### src/rtl/lemming_bridge_arbiter_if.sv
// Request/grant bundle between the per-lemming walk FSMs (master) and the
// bridge arbiter (slave).
interface lemming_bridge_arbiter_if #(
  parameter int N = 4
) ();
  logic [N-1:0] req;
  logic [N-1:0] dir;
  logic [N-1:0] grant;
  logic         cross_dir;
  logic         busy;
  logic         done;

  modport master (
    output req,
    output dir,
    input  grant,
    input  cross_dir,
    input  busy,
    input  done
  );

  modport slave (
    input  req,
    input  dir,
    output grant,
    output cross_dir,
    output busy,
    output done
  );
endinterface

### src/rtl/lemming_bridge_arbiter.sv
// Round-robin arbiter sharing a one-lane bridge among N lemmings, holding each
// grant for a fixed crossing time and inserting a gap on direction reversal.
//
// state  | meaning
// -------+-----------------------------------------------------------------
// IDLE   | bridge empty, no grant; any request starts a crossing next cycle
// CROSS  | one lemming owns the bridge; counter runs CROSS_CYCLES-1 down to 0
// TURN   | reversal gap, no grant; latched winner waits TURN_CYCLES cycles
module lemming_bridge_arbiter #(
  parameter int N            = 4,
  parameter int CROSS_CYCLES = 8,
  parameter int TURN_CYCLES  = 2
) (
  input  logic                     clk,
  input  logic                     reset,
  lemming_bridge_arbiter_if.slave  bus
);

  localparam int PW    = (N > 1) ? $clog2(N) : 1;
  localparam int MAXC  = (CROSS_CYCLES > TURN_CYCLES) ? CROSS_CYCLES : TURN_CYCLES;
  localparam int CNT_W = $clog2(MAXC + 1);

  localparam logic [CNT_W-1:0] CROSS_LOAD = CNT_W'(CROSS_CYCLES - 1);
  localparam logic [CNT_W-1:0] TURN_LOAD  = CNT_W'(TURN_CYCLES - 1);
  localparam logic [PW-1:0]    LAST_IDX   = PW'(N - 1);

  typedef enum logic [1:0] {
    IDLE  = 2'd0,
    CROSS = 2'd1,
    TURN  = 2'd2
  } state_t;

  state_t           state_q,     state_d;
  logic [N-1:0]     grant_q,     grant_d;
  logic             cross_dir_q, cross_dir_d;
  logic [PW-1:0]    ptr_q,       ptr_d;
  logic [PW-1:0]    win_q,       win_d;
  logic             wdir_q,      wdir_d;
  logic [CNT_W-1:0] cnt_q,       cnt_d;

  logic [PW-1:0]    next_ptr;
  logic [PW-1:0]    sel_base;
  logic [PW-1:0]    sel_idx;
  logic             sel_found;
  logic [N-1:0]     sel_onehot;
  logic [N-1:0]     win_onehot;

  assign next_ptr = (win_q == LAST_IDX) ? '0 : win_q + 1'b1;

  // At the end of a crossing the scan starts just past the finishing lemming,
  // so the pointer update and the new selection happen in the same cycle.
  always_comb begin
    int tmp;
    tmp       = 0;
    sel_found = 1'b0;
    sel_idx   = '0;
    sel_base  = (state_q == CROSS) ? next_ptr : ptr_q;
    for (int k = N - 1; k >= 0; k--) begin
      tmp = int'(sel_base) + k;
      if (tmp >= N) tmp = tmp - N;
      if (bus.req[tmp[PW-1:0]]) begin
        sel_found = 1'b1;
        sel_idx   = tmp[PW-1:0];
      end
    end
  end

  always_comb begin
    sel_onehot          = '0;
    sel_onehot[sel_idx] = 1'b1;
    win_onehot          = '0;
    win_onehot[win_q]   = 1'b1;
  end

  always_comb begin
    state_d     = state_q;
    grant_d     = grant_q;
    cross_dir_d = cross_dir_q;
    ptr_d       = ptr_q;
    win_d       = win_q;
    wdir_d      = wdir_q;
    cnt_d       = cnt_q;

    unique case (state_q)
      IDLE: begin
        grant_d = '0;
        if (sel_found) begin
          state_d     = CROSS;
          win_d       = sel_idx;
          cross_dir_d = bus.dir[sel_idx];
          grant_d     = sel_onehot;
          cnt_d       = CROSS_LOAD;
        end
      end

      CROSS: begin
        if (cnt_q != '0) begin
          cnt_d = cnt_q - 1'b1;
        end else begin
          ptr_d = next_ptr;
          if (!sel_found) begin
            state_d = IDLE;
            grant_d = '0;
          end else if (bus.dir[sel_idx] == cross_dir_q) begin
            win_d   = sel_idx;
            grant_d = sel_onehot;
            cnt_d   = CROSS_LOAD;
          end else begin
            state_d = TURN;
            win_d   = sel_idx;
            wdir_d  = bus.dir[sel_idx];
            grant_d = '0;
            cnt_d   = TURN_LOAD;
          end
        end
      end

      TURN: begin
        grant_d = '0;
        // A waiting lemming that gives up releases the bridge for re-arbitration.
        if (!bus.req[win_q]) begin
          state_d = IDLE;
        end else if (cnt_q == '0) begin
          state_d     = CROSS;
          grant_d     = win_onehot;
          cross_dir_d = wdir_q;
          cnt_d       = CROSS_LOAD;
        end else begin
          cnt_d = cnt_q - 1'b1;
        end
      end

      default: begin
        state_d = IDLE;
        grant_d = '0;
      end
    endcase
  end

  always_ff @(posedge clk) begin
    if (reset) begin
      state_q     <= IDLE;
      grant_q     <= '0;
      cross_dir_q <= 1'b0;
      ptr_q       <= '0;
      win_q       <= '0;
      wdir_q      <= 1'b0;
      cnt_q       <= '0;
    end else begin
      state_q     <= state_d;
      grant_q     <= grant_d;
      cross_dir_q <= cross_dir_d;
      ptr_q       <= ptr_d;
      win_q       <= win_d;
      wdir_q      <= wdir_d;
      cnt_q       <= cnt_d;
    end
  end

  assign bus.grant     = grant_q;
  assign bus.cross_dir = cross_dir_q;
  assign bus.busy      = (state_q != IDLE);
  assign bus.done      = (state_q == CROSS) && (cnt_q == '0);

endmodule

### src/flat_wrapper.sv
// flat-port wrapper written by rule: the top's interface ports become plain ports
module lemming_bridge_arbiter_flat 
#(
  parameter int N            = 4,
  parameter int CROSS_CYCLES = 8,
  parameter int TURN_CYCLES  = 2
)
  (clk, reset, bus_req, bus_dir, bus_grant, bus_cross_dir, bus_busy, bus_done);
  lemming_bridge_arbiter_if #(.N(N)) bus_i ();
  input  logic clk;
  input  logic reset;
  input wire logic [$bits(bus_i.req)-1:0] bus_req;
  input wire logic [$bits(bus_i.dir)-1:0] bus_dir;
  output wire logic [$bits(bus_i.grant)-1:0] bus_grant;
  output wire logic [$bits(bus_i.cross_dir)-1:0] bus_cross_dir;
  output wire logic [$bits(bus_i.busy)-1:0] bus_busy;
  output wire logic [$bits(bus_i.done)-1:0] bus_done;
  assign bus_i.req = bus_req;
  assign bus_i.dir = bus_dir;
  assign bus_grant = bus_i.grant;
  assign bus_cross_dir = bus_i.cross_dir;
  assign bus_busy = bus_i.busy;
  assign bus_done = bus_i.done;
  lemming_bridge_arbiter #(.N(N), .CROSS_CYCLES(CROSS_CYCLES), .TURN_CYCLES(TURN_CYCLES)) u_core (.clk(clk), .reset(reset), .bus(bus_i));
endmodule
### config.mk
export PLATFORM = asap7
export DESIGN_NAME = lemming_bridge_arbiter_flat
export DESIGN_NICKNAME = d
export VERILOG_FILES = /design/src/rtl/lemming_bridge_arbiter_if.sv /design/src/rtl/lemming_bridge_arbiter.sv /design/src/flat_wrapper.sv
export SDC_FILE = /design/constraint.sdc
export NUM_CORES = 1
export LEC_CHECK = 0
export ABC_AREA = 1
export BUFFER_PORTS_ARGS = -buffer_cell BUFx2_ASAP7_75t_R
export CAP_MARGIN = 10
export CORE_ASPECT_RATIO = 1.4
export CORE_MARGIN = 3
export CORE_UTILIZATION = 42
export CORNER = TC
export CTS_CLUSTER_DIAMETER = 8
export DETAILED_ROUTE_END_ITERATION = 10
export HOLD_SLACK_MARGIN = 2.0
export MAX_ROUTING_LAYER = M5
export PLACE_DENSITY = 0.72
export SKIP_CTS_REPAIR_TIMING = 1
export SYNTH_ARGS = -nofsm -noshare
export SYNTH_HDL_FRONTEND = slang
export SYNTH_SLANG_ARGS = --single-unit
### constraint.sdc
# times in ps, capacitances in fF
create_clock -name clk -period 1080 [get_ports clk]
set_input_delay 216 -clock clk [delete_from_list [all_inputs] [get_ports clk]]
set_output_delay 216 -clock clk [all_outputs]
set_load 5 [all_outputs]
# Word level (Yosys, flattened, before mapping)
# Cells that the tools add are included.
word_totals:
  register_bits: 16
  output_inout_bits: 7
classes:
  n_reduce_logical: 16
  add_sub_neg: 9
  eq_ne: 11
  order_cmp: 12
  mux: 58
  bitwise: 2
op_table:
  columns: ["op", "n"]
  rows:
  - ["$mux 4", 11]
  - ["$mux 2", 18]
  - ["$pmux 4 s3", 2]
  - ["$lt 2x3->1 const B", 6]
  - ["$reduce_and 4->1", 4]
  - ["$mux 1", 15]
  - ["$bmux 1 s2", 6]
  - ["$ge 3x3->1 const B", 3]
  - ["$sub 2x1->2 const B", 4]
  - ["$add 2x2->3 const B", 2]
  - ["$ne 2x1->1 const B", 3]
  - ["$ne 3x3->1 const B", 2]
  - ["$pmux 2 s3", 1]
  - ["$reduce_bool 2->1", 3]
  - ["$demux 1 s2", 2]
  - ["$eq 2x2->1 const B", 2]
  - ["$ge 2x1->1 const B", 2]
  - ["$logic_not 4->1", 1]
  - ["$pmux 2 s2", 1]
  - ["$reduce_and 2->1", 2]
  - ["$reduce_bool 4->1", 1]
  - ["$sub 4x1->4 const B", 1]
  - ["$add 2x1->3 const B", 1]
  - ["$ge 2x3->1 const B", 1]
  - ["11 further kinds", 14]

# Depth between registers and ports, before layout
# Gate-level depths: netlist of the first run.
depth:
  word_depth: 20
  depth_mapped: 17

# Worst setup path after synthesis of the first run
# Ideal clock, no wire load.
synth_timing:
  path_type: "in2reg"
  from: "in bus_req[3]"
  to: "reg u_core.grant_q[0], in the netlist u_core.bus.grant[0]"
  path_slack_ps: 558.9
  n_path_buf: 0
  t_arrival_ps: 500.4
  stages: 14
  path_cell_list: "INVx1 > AOI21x1 > NOR2x1 > NOR2x1 > NOR2x1 > AOI21x1 > NOR2x2 > NAND2x1 > AOI21x1 > OAI21x1 > NAND2x2 > NAND2x2 > NAND3x1 > AOI21x1"
synth_between:
  elab_chain_cells: 14
  elab_cells_between_ends: 32
  classes_between: "order compare (2); eq/ne (1); mux (28); reduce/logical (1)"
synth_lines:
  columns: ["item", "line_no", "text"]
  rows:
  - ["start, declared", "flat_wrapper.sv:12", "input wire logic [$bits(bus_i.req)-1:0] bus_req;"]
  - ["$bmux 1 s2", "lemming_bridge_arbiter.sv:61", "if (bus.req[tmp[PW-1:0]]) begin"]
  - ["$mux 1 (implied by the code)", "lemming_bridge_arbiter.sv:61", null]
  - ["$mux 2 (4 in a row)", "lemming_bridge_arbiter.sv:61", null]
  - ["$lt 2x3->1 (implied by the code) or $ge 2x1->1 (tied branches)", "lemming_bridge_arbiter.sv:70", "sel_onehot[sel_idx] = 1'b1;"]
  - ["$logic_and 1x1->1 (implied by the code)", "lemming_bridge_arbiter.sv:70", null]
  - ["$mux 1 (implied by the code)", "lemming_bridge_arbiter.sv:70", null]
  - ["$demux 1 s2", "lemming_bridge_arbiter.sv:70", null]
  - ["$mux 4", "lemming_bridge_arbiter.sv:104", "end else if (bus.dir[sel_idx] == cross_dir_q) begin"]
  - ["$mux 4", "lemming_bridge_arbiter.sv:101", "if (!sel_found) begin"]
  - ["$mux 4", "lemming_bridge_arbiter.sv:97", "if (cnt_q != '0) begin"]
  - ["$pmux 4 s3 (*)", "lemming_bridge_arbiter.sv:84", "unique case (state_q)"]
  - ["end signal, assigned", "lemming_bridge_arbiter.sv:151", "grant_q <= grant_d;"]
  - ["end, declared", "lemming_bridge_arbiter.sv:34", "logic [N-1:0] grant_q, grant_d;"]
# Mark *: on every way between the ends. The rest lies on a longest branch, timed or not. The select of a mux whose other input is x is not followed.
# A chain may end at the register's enable or synchronous reset.

# Final worst setup path of the first run
layout_timing:
  from: "reg u_core.state_q[1]"
  to: "reg u_core.grant_q[2], in the netlist u_core.bus.grant[2]"
layout_between:
  elab_chain_cells: 19
  elab_cells_between_ends: 49
  classes_between: "add/sub (7); order compare (6); eq/ne (4); mux (30); reduce/logical (2)"
layout_lines:
  columns: ["item", "line_no", "text"]
  rows:
  - ["start, declared", "lemming_bridge_arbiter.sv:33", "state_t state_q, state_d;"]
  - ["start signal, assigned", "lemming_bridge_arbiter.sv:150", "state_q <= state_d;"]
  - ["$eq 2x1->1", "lemming_bridge_arbiter.sv:57, lemming_bridge_arbiter.sv:84", null]
  - ["$mux 2", "lemming_bridge_arbiter.sv:57", "sel_base = (state_q == CROSS) ? next_ptr : ptr_q;"]
  - ["$add 2x2->3", "lemming_bridge_arbiter.sv:59", "tmp = int'(sel_base) + k;"]
  - ["$ge 3x3->1 or $sub 2x1->2 (tied branches)", "lemming_bridge_arbiter.sv:60", "if (tmp >= N) tmp = tmp - N;"]
  - ["$mux 2", "lemming_bridge_arbiter.sv:60", null]
  - ["$bmux 1 s2", "lemming_bridge_arbiter.sv:61", null]
  - ["$mux 1 (implied by the code)", "lemming_bridge_arbiter.sv:61", null]
  - ["$mux 2 (4 in a row)", "lemming_bridge_arbiter.sv:61", null]
  - ["$lt 2x3->1 (implied by the code) or $ge 2x1->1 (tied branches)", "lemming_bridge_arbiter.sv:70", null]
  - ["$logic_and 1x1->1 (implied by the code)", "lemming_bridge_arbiter.sv:70", null]
  - ["$mux 1 (implied by the code)", "lemming_bridge_arbiter.sv:70", null]
  - ["$demux 1 s2", "lemming_bridge_arbiter.sv:70", null]
  - ["$mux 4", "lemming_bridge_arbiter.sv:104", null]
  - ["$mux 4", "lemming_bridge_arbiter.sv:101", null]
  - ["$mux 4", "lemming_bridge_arbiter.sv:97", null]
  - ["$pmux 4 s3", "lemming_bridge_arbiter.sv:84", null]
# Parallel ways exist; a longest one is shown, timed or not. The select of a mux whose other input is x is not followed.

==> metrics, run 1 <==
DRC Markers 0; max cap viols 0; Yosys cell types 25; status completed; Slew Limit Headroom 50.24%; layout cell share with drive strength beyond 1 22.04%; DRT Wirelength around 490 um; most common cell after layout, fill and taps aside INVx1; Critical path destination u_core.bus.grant[2]$_SDFFE_PP0P_; Area Growth Syn to Fin 11.31%; Arr. time, crit path between 500 and 600 ps; Syn. warnings 1; Ports 17; floorplan row count 33; clock slew at reported path FFs slightly below 30 ps; clock buffer depth 2; Final Hold Fails 0; GP Congestion 0.5680; drt pass-1 iters 2; GRT Total Usage under 10%; Fin Setup TNS 0 ps; Finish-stage setup viols 0; Synth area leaders DFFHQNx1 (18%), AOI21x1 (15%), NOR2x1 (10%); CP Launch Point u_core.state_q[1]$_SDFFE_PP0P_; CP Data Required Time between 1000 and 1500 ps; CTS buffer count 3; M3 Routed Length approximately 280 um; M4 wire len around 15 um; flops & latches, synth 16; Clk Latency, worst-skew pair 44 ps; RSZ-0062 raised after global routing false; port bufs 16; Worst Reg2Reg Path Length in Cells 16; Routed WL per cell ~1.6 um; Worst setup EP type flop; Final Skew roughly 3.3 ps; Seq/Total Area, Yosys 18.38%; root buffer cell BUFx2; CTS tree built; first-pass GRT wire length just over 800 um; reg2reg start u_core.state_q[1]$_SDFFE_PP0P_; Clock Sinks 16; number of diodes 0; Max Fanout on Critical Path 11; Highest Clock Rate 1798 MHz; Via Count 1843; Worst Setup Start Kind flop; Routed Antenna Nets 0; die width between 10 and 15 um; DR iter-0 viols 24; most frequent cells in the layout INVx1 (35), AOI21x1 (33), NOR2x1 (30), OAI21x1 (20), BUFx2 (19); wl on M2 167 um; Synth Area per Inst about 0.11 um2; worst hold path type flop to flop; via/cell ratio around 6; largest net degree at the start of global routing 12; crit path time final between 500 and 600 ps; initial core utilization around 44%; Overflow after GRT 0; Die Y 15.20 um; worst-margin pin slew roughly 160 ps; area share of the largest cell type after synthesis between 10% and 20%; Syn Std Cell Area 25.38 um2; H-tree levels 1; DP HPWL around 430 um; Yosys top cell by area DFFHQNx1; Core Footprint 58.22 um2; flop-to-flop setup slack 524 ps; Post-Syn Nets 240; fin crit share between 50% and 60%; Die Area between 150 and 200 um2; Nets 256; WHS 65.90 ps; Setup CP Type flop to flop; Slew Limit Fails 0; vias in the first global route 1800; Post-Synthesis Cells 230; R2R Path End u_core.bus.grant[2]$_SDFFE_PP0P_
-- synthesized netlist by cell type, drive strengths merged --
cell type	instances
NOR2	33
AO21	9
AOI21	33
XOR2	3
AND3	16
NOR3	2
OA211	6
OA21	2
NAND2	23
XNOR2	1
DFFHQN	16
BUF	5
AO32	1
INV	40
OAI21	20
AND2	7
NAND3	8
OR3	5
-- how the worst min path moves through the flow --
stage,slack (ps),to,startpoint,cells after the start
after floorplan,64,u_core.bus.grant[0]$_SDFFE_PP0P_,u_core.bus.grant[0]$_SDFFE_PP0P_,2
after global placement,66,u_core.bus.grant[1]$_SDFFE_PP0P_,u_core.bus.grant[1]$_SDFFE_PP0P_,2
after detailed placement,67,u_core.bus.grant[1]$_SDFFE_PP0P_,u_core.bus.grant[1]$_SDFFE_PP0P_,2
after CTS,66,u_core.bus.grant[1]$_SDFFE_PP0P_,u_core.bus.grant[1]$_SDFFE_PP0P_,2
after global routing,69,u_core.bus.grant[3]$_SDFFE_PP0P_,u_core.bus.grant[3]$_SDFFE_PP0P_,2
final,66,u_core.bus.grant[3]$_SDFFE_PP0P_,u_core.bus.grant[3]$_SDFFE_PP0P_,2
-- through the flow --
| stage | utilization [%] | area [um2] | worst slack, ps | std cells |
|---|---|---|---|---|
| after detailed placement | 47.96 | 27.92 | 509.0 | 307 |
| after global routing | 48.53 | 28.26 | 496.4 | 311 |
| after global placement | 47.96 | 27.92 | 514.9 | 307 |
| after floorplan | - | 25.38 | 558.9 | 230 |
| after CTS | 48.53 | 28.26 | 525.3 | 311 |
| final | 48.53 | 28.26 | 523.7 | 311 |
-- routing by layer --
layer | vias to the layer above | share of wire (%) | track usage, %
M1 | 782 | - | -
M2 | 1006 | 34 | 5.806
M3 | 41 | 57 | 7.591
M4 | 14 | 3.1 | 0.4265
M5 | 0 | 5.3 | 1.557
M6 | 0 | 0 | -
M7 | - | 0 | -
-- cell type report --
cell class,count,area (um2)
flip-flops and latches,16,4.666
fillers,356,29.96
repair buffers,16,1.166
well taps,66,1.925
inverters,40,1.852
multi-input cells,169,18.31
clock buffers,4,0.3353
-- kinds of logic after synthesis --
kind of cell | Yosys count | synth area share [%]
and+or+nand+nor | 94 | 38.14
xor gates and xnor gates | 4 | 2.527
buffers and inverters | 45 | 9.477
DFF | 16 | 18.38
AOI/OAI and AO/OA | 71 | 31.48
-- registers in the layout (all words and copies together) (netlist names) --
name and count:
u_core.bus.grant 4, u_core.cnt_q 4, u_core.win_q 2, u_core.state_q 2
u_core.wdir_q 1, u_core.ptr_q 2, u_core.bus.cross_dir 1
-- worst max-delay path, cell delays in order, from the launching register on --
cell	delay [ps]
DFFHQNx1	123
INVx2	46
NOR2x2	36
INVx2	17
OAI21x1	34
NOR2x1	29
OAI21x1	29
NAND3x1	16
AOI21x1	40
NOR2x2	38
NAND2x1	20
AOI21x1	14
OAI21x1	24
NAND2x2	19
NAND2x2	24
NAND3x1	15
AOI21x1	16
Power of run 1 is left out: the tool's default activity adds up to more than one toggle a clock period on the data nets, which glitch-free logic cannot reach.
==> run 2: changes to the inputs <==
- ABC_AREA: 1 -> 0
- PLACE_DENSITY: 0.72 -> 0.76
- clock period: 1080 -> 480 ps (I/O delays scaled with it)
==> run 2 against run 1 <==
Setup slack got worse by 440 ps; hold slack got worse by 4.4 ps; utilization increased by 2.8 points; via count decreased by 13%; register-to-register slack got worse by 440 ps; clock skew decreased by 0.18 ps; global-route usage decreased by 0.11 points; highest routed layer unchanged.
==> metrics, run 2 <==
Post-Synthesis Cells 169 (was 230); Setup CP Type flop to flop (unchanged); clock slew at reported path FFs 30 ps (was 29 ps); floorplan row count 28 (was 33); Net Sw Frac between 40% and 50%; worst hold path type input pin to flop (was flop to flop); number of diodes 0 (unchanged); Arr. time, crit path 433 ps (was 588 ps); die width 11.73 um (was 12.57 um); area share of the largest cell type after synthesis 24.21% (was 18.38%); Final Skew 3.135 ps (was 3.311 ps); Adder-Cell Fraction of Synth Area 0% (unchanged); Ports 17 (unchanged); initial core utilization 44.97% (was 43.60%); Post-Syn Nets 179 (was 240); most frequent cells in the layout INVx1 (24), BUFx2 (19), OA211x2 (17), DFFHQNx1 (16) (was INVx1 (35), AOI21x1 (33), NOR2x1 (30), OAI21x1 (20), BUFx2 (19)); Routed WL per cell 1.785 um (was 1.579 um); CP Buf/Inv Count 1 (was 2); non-filler cells, final 242 (was 311); Nets 197 (was 256); port bufs 16 (unchanged); CP Data Required Time 515 ps (was 1112 ps); Yosys cell types 29 (was 25); Routed Antenna Nets 0 (unchanged); Worst Setup Start Kind flop (unchanged); Clock Sinks 16 (unchanged); Highest Clock Rate 2509 MHz (was 1798 MHz); Cell Chain, Critical Path BUFx3 > OA211x2 > AO21x1 > OA21x2 > NOR2x1 > AO211x2 > AND4x2 > OA211x2 > OA21x2 (was INVx2 > NOR2x2 > INVx2 > OAI21x1 > NOR2x1 > OAI21x1 > NAND3x1 > AOI21x1 > NOR2x2 > NAND2x1 > AOI21x1 > OAI21x1 > NAND2x2 > NAND2x2 > NAND3x1 > AOI21x1); Clk Latency, worst-skew pair 45 ps (was 44 ps); count leader, synth INVx1 (unchanged); flop-to-flop setup slack 81 ps (was 524 ps); Die Area 164.3 um2 (was 191.0 um2); Area Growth Syn to Fin 14.22% (was 11.31%); GRT Total Usage 4.077% (was 4.182%); Slew Limit Headroom 75.12% (was 50.24%); Slew Limit Fails 0 (unchanged); most common cell after layout, fill and taps aside INVx1 (unchanged); via/cell ratio 6.661 (was 5.926); pwr dens 16900 nW/um2; vias in the first global route 1453 (was 1800); Overflow after GRT 0 (unchanged); synth cell count leaders INVx1 (24), OA211x2 (17), DFFHQNx1 (16) (was INVx1 (35), AOI21x1 (33), NOR2x1 (30)); H-tree levels 1 (unchanged); Die Y 14.02 um (was 15.20 um); drt pass-1 iters 3 (was 2); Simple-Gate Fraction of Synth Area 25.04% (was 38.14%); status completed (unchanged); Place WS 72.41 ps (was 509.0 ps); WHS 61.50 ps (was 65.90 ps); worst-margin pin slew 79.60 ps (was 159.2 ps); flops & latches, synth 16 (unchanged); Critical Path Max Stage Delay 77 ps (was 123 ps); worst vdd ir 0.007871 V; Clock Power Share under 10%; fin crit share 83.03% (was 51.51%); largest family of logic cells by synthesized area compound AO/OA/AOI/OAI gates (was simple AND/OR/NAND/NOR gates); layout cell share with drive strength beyond 1 39.25% (was 22.04%); sequential group share of total power between 20% and 30%; Via Count 1612 (was 1843); crit path time final 398.6 ps (was 556.3 ps); Synth area leaders DFFHQNx1 (24%), OA211x2 (10%), OA21x2 (7.9%) (was DFFHQNx1 (18%), AOI21x1 (15%), NOR2x1 (10%)); Yosys top cell by area DFFHQNx1 (unchanged); DR iter-0 viols 61 (was 24); Worst Reg2Reg Path Length in Cells 9 (was 16); root buffer cell BUFx2 (unchanged); post-synthesis xor/xnor area fraction 1.740% (was 2.527%); RSZ-0062 raised after global routing false (unchanged); CP max-delay cell DFFHQNx1 (unchanged); DRC Markers 0 (unchanged); cell count after placement 238 (was 307); Post-synth ARST share 0% (unchanged); leakage about 17 nW; R2R Path End u_core.bus.grant[3]$_SDFFE_PP0P_ (was u_core.bus.grant[2]$_SDFFE_PP0P_); Worst setup EP type flop (unchanged); Fin Setup TNS 0 ps (unchanged); first-pass GRT wire length 684 um (was 825 um); Max Fanout on Critical Path 11 (unchanged); largest net degree at the start of global routing 14 (was 12); worst hold path endpoint u_core.wdir_q$_SDFFE_PP0P_ (was u_core.bus.grant[3]$_SDFFE_PP0P_); switching pwr between 0.15 and 0.2 mW; prevailing post-synth register cell DFFHQNx1 (unchanged); Int Power slightly above 0.2 mW; Seq/Total Area, Yosys 24.21% (was 18.38%); Comb power frac around 70%; GP Congestion 0.5728 (was 0.5680); Syn Std Cell Area 19.28 um2 (was 25.38 um2); min-delay src reset (was u_core.bus.grant[3]$_SDFFE_PP0P_); compound-cell area share of the yosys netlist 39.26% (was 31.48%); Tot Pwr roughly 0.37 mW; final worst setup slack 81.44 ps (was 523.7 ps); CTS tree built (unchanged); Finish-stage setup viols 0 (unchanged); max cap viols 0 (unchanged); reg2reg start u_core.state_q[0]$_SDFFE_PP0P_ (was u_core.state_q[1]$_SDFFE_PP0P_); hold depth 2 (unchanged); DP HPWL 341.6 um (was 427.8 um); DRT Wirelength 432 um (was 491 um); CTS buffer count 3 (unchanged); Synth Area per Inst 0.1141 um2 (was 0.1104 um2); Syn. warnings 1 (unchanged); Core Footprint 42.87 um2 (was 58.22 um2); Final Hold Fails 0 (unchanged); clock buffer depth 2 (unchanged); Worst path top cell family by delay compound AO/OA/AOI/OAI gates (was simple AND/OR/NAND/NOR gates)
[run 2: changes by cell type after synthesis, moves of 11 or more]
cell / previous run / this run
INVx1: 35 / 24
NOR2x1: 30 / 5
OA21x2: 2 / 15
AOI21x1: 33 / 3
OA211x2: 6 / 17
OAI21x1: 20 / 5
[run 2: metal layers]
layer / track usage, % / routed length, um
M3: 6.754 / 226
M2: 6.092 / 147
M4: 1.142 / 44
M7: - / 0
M5: 1.092 / 14
M6: - / 0
[run 2: metrics by stage]
step	utilization, %	instance area (um2)
5_1_grt	51.36	22.02
2_1_floorplan	-	19.27
4_1_cts	51.36	22.02
6_report	51.36	22.02
3_3_place_gp	50.58	21.68
3_5_place_dp	50.58	21.68
[run 2: how the worst max path moves through the flow]
stage                              startpoint                                to  slack, ps  depth (start not counted)
2_1_floorplan                      bus_req[1]  u_core.bus.grant[3]$_SDFFE_PP0P_        108                          9
3_3_place_gp                       bus_req[1]      u_core.cnt_q[1]$_SDFFE_PP0P_         75                         10
3_5_place_dp                       bus_req[1]  u_core.bus.grant[3]$_SDFFE_PP0P_         72                         10
4_1_cts        u_core.state_q[0]$_SDFFE_PP0P_  u_core.bus.grant[3]$_SDFFE_PP0P_         83                          9
5_1_grt        u_core.state_q[0]$_SDFFE_PP0P_  u_core.bus.grant[3]$_SDFFE_PP0P_         69                          9
6_report       u_core.state_q[0]$_SDFFE_PP0P_  u_core.bus.grant[3]$_SDFFE_PP0P_         81                          9
[run 2: logic make-up (layout without fill, tap and decap cells)]
kind of cell | after synthesis | after routing
compound gates | 66 | 66
flops | 16 | 16
buf+inv | 32 | 49
xor+xnor | 2 | 2
simple gates | 53 | 53
[run 2: area by class of cell]
class                           instances  area [um2]
Timing Repair Buffer                   19       1.429
Sequential cell                        16       4.666
Inverter                               26       1.225
Tap cell                               56       1.633
Multi-Input combinational cell        121       12.73
Fill cell                             240       20.85
Clock buffer                            4      0.3353
[run 2: power by group through the flow]
stage | clock network (mW) | registers [mW] | logic (mW)
after floorplan | 0 | 0.0837 | 0.236
after CTS | 0.0242 | 0.0886 | 0.259
final | 0.0237 | 0.0886 | 0.260
after detailed placement | 0 | 0.0905 | 0.258
after global routing | 0.0252 | 0.0899 | 0.271
after global placement | 0 | 0.0906 | 0.258
(Power assumes the default switching activity.)
==> run 3: changes to the inputs <==
- ABC_AREA: 0 -> 1
- PLACE_DENSITY: 0.76 -> 0.75
- clock period: 480 -> 353 ps (I/O delays scaled with it)
==> run 3 against run 2 <==
The flow now finishes with violations (negative setup slack); clock-buffer cell count unchanged; hold slack worse by 17 ps; register-to-register slack worse by 160 ps; clock skew up 0.25 ps.
==> metrics, run 3 (same netlist as run 1, synthesis figures left out) <==
cell count after placement 349 (was 238); Place WS -80.31 ps (was 72.41 ps); DRC Markers 0 (unchanged); Worst Setup Start Kind flop (unchanged); worst-margin pin slew 65.29 ps (was 79.60 ps); die width 12.57 um (was 11.73 um); RSZ-0062 raised after global routing true (was false); drt pass-1 iters 3 (unchanged); Arr. time, crit path 476 ps (was 433 ps); fin crit share 121.5% (was 83.03%); Highest Clock Rate 2332 MHz (was 2509 MHz); status finished, violations left (was completed); reg2reg start u_core.win_q[0]$_SDFFE_PP0P_ (was u_core.state_q[0]$_SDFFE_PP0P_); Nets 306 (was 197); post-layout util 56.87% (was 51.36%); floorplan row count 33 (was 28); Slew Limit Fails 0 (unchanged); GP Congestion 0.5549 (was 0.5728); CP Data Required Time 400 ps (was 515 ps); worst hold path type input pin to flop (unchanged); Die Y 15.20 um (was 14.02 um); most common cell after layout, fill and taps aside BUFx3 (was INVx1); CP max-delay cell DFFHQNx1 (unchanged); first-pass GRT wire length 858 um (was 684 um); Area Growth Syn to Fin 30.44% (was 14.22%); DP HPWL 457.5 um (was 341.6 um); Via Count 2050 (was 1612); Core Footprint 58.22 um2 (was 42.87 um2); Final Hold Fails 0 (unchanged); Overflow after GRT 0 (unchanged); Cell Chain, Critical Path XNOR2x2 > OAI21x1 > NOR2x1 > OAI21x1 > NAND2x1 > OAI21x1 > NOR2x2 > NOR2x2 > NAND2x1 > AOI21x1 > OAI21x1 > NAND2x2 > NAND2x2 > NAND3x1 > AOI21x1 (was BUFx3 > OA211x2 > AO21x1 > OA21x2 > NOR2x1 > AO211x2 > AND4x2 > OA211x2 > OA21x2); Clk Latency, worst-skew pair 46 ps (was 45 ps); min-delay src reset (unchanged); Worst setup EP type flop (unchanged); layout cell share with drive strength beyond 1 36.61% (was 39.25%); CP Launch Point u_core.win_q[0]$_SDFFE_PP0P_ (was u_core.state_q[0]$_SDFFE_PP0P_); Die Area 191.0 um2 (was 164.3 um2); initial core utilization 43.60% (was 44.97%); Critical Path Max Stage Delay 75 ps (was 77 ps); final worst setup slack -75.83 ps (was 81.44 ps); clock buffer depth 2 (unchanged); non-filler cells, final 361 (was 242); H-tree levels 1 (unchanged); DRT Wirelength 523 um (was 432 um); port bufs 16 (unchanged); vias in the first global route 1937 (was 1453); failing checks negative setup slack; root buffer cell BUFx2 (unchanged); clock slew at reported path FFs 32 ps (was 30 ps); CP most frequent cell OAI21x1; Setup CP Type flop to flop (unchanged); number of diodes 0 (unchanged); Finish-stage setup viols 14 (was 0); FILL cells 323 (was 240); Ports 17 (unchanged); Slew Limit Headroom 79.60% (was 75.12%); most frequent cells in the layout BUFx3 (46), INVx1 (34), AOI21x1 (33), NOR2x1 (28), OAI21x1 (20) (was INVx1 (24), BUFx2 (19), OA211x2 (17), DFFHQNx1 (16)); GRT Total Usage 4.316% (was 4.077%); Routed Antenna Nets 0 (unchanged); CTS buffer count 3 (unchanged); Final Skew 3.380 ps (was 3.135 ps); CTS tree built (unchanged); CP Buf/Inv Count 0 (was 1); Max Fanout on Critical Path 5 (was 11); via/cell ratio 5.679 (was 6.661); max cap viols 0 (unchanged); DR iter-0 viols 21 (was 61); Worst path top cell family by delay simple AND/OR/NAND/NOR gates (was compound AO/OA/AOI/OAI gates); Clock Sinks 16 (unchanged); largest net degree at the start of global routing 10 (was 14); Routed WL per cell 1.449 um (was 1.785 um); crit path time final 428.8 ps (was 398.6 ps)
[run 3: stage by stage]
step | hold slack (ps) | setup TNS, ps | instance area (um2)
4_1_cts | 44.16 | -883.4 | 32.11
3_3_place_gp | 65.94 | -792.7 | 31.77
2_1_floorplan | 64.43 | -790.4 | 25.38
6_report | 44.09 | -835.6 | 33.11
3_5_place_dp | 67.12 | -898.7 | 31.77
5_1_grt | 44.36 | -1098 | 33.11
[run 3: per-layer routing]
layer	part of all wire [%]	track usage (%)	routed length (um)
M6	0	-	0
M2	31	5.687	162
M7	0	-	0
M3	59	8.141	311
M4	2.7	0.2640	14
M5	6.5	1.746	34
[run 3: area by class of cell]
class                           instances  area [um2]  share of cell area (%)
Timing Repair Buffer                   66       5.774                   17.44
Sequential cell                        16       4.666                   14.09
Multi-Input combinational cell        169       18.55                   56.01
Inverter                               40       1.866                   5.636
Tap cell                               66       1.925                   5.812
Clock buffer                            4      0.3353                   1.013
[run 3: path summary, 6_finish.rpt]
kind	slack, ps	endpoint	depth (start not counted)
hold / removal	44	u_core.wdir_q$_SDFFE_PP0P_	2
hold reg to reg	66	u_core.bus.grant[0]$_SDFFE_PP0P_	2
setup reg to reg	-76	u_core.bus.grant[1]$_SDFFE_PP0P_	15
setup / recovery	-76	u_core.bus.grant[1]$_SDFFE_PP0P_	15
Power of run 3 is left out for the same reason.
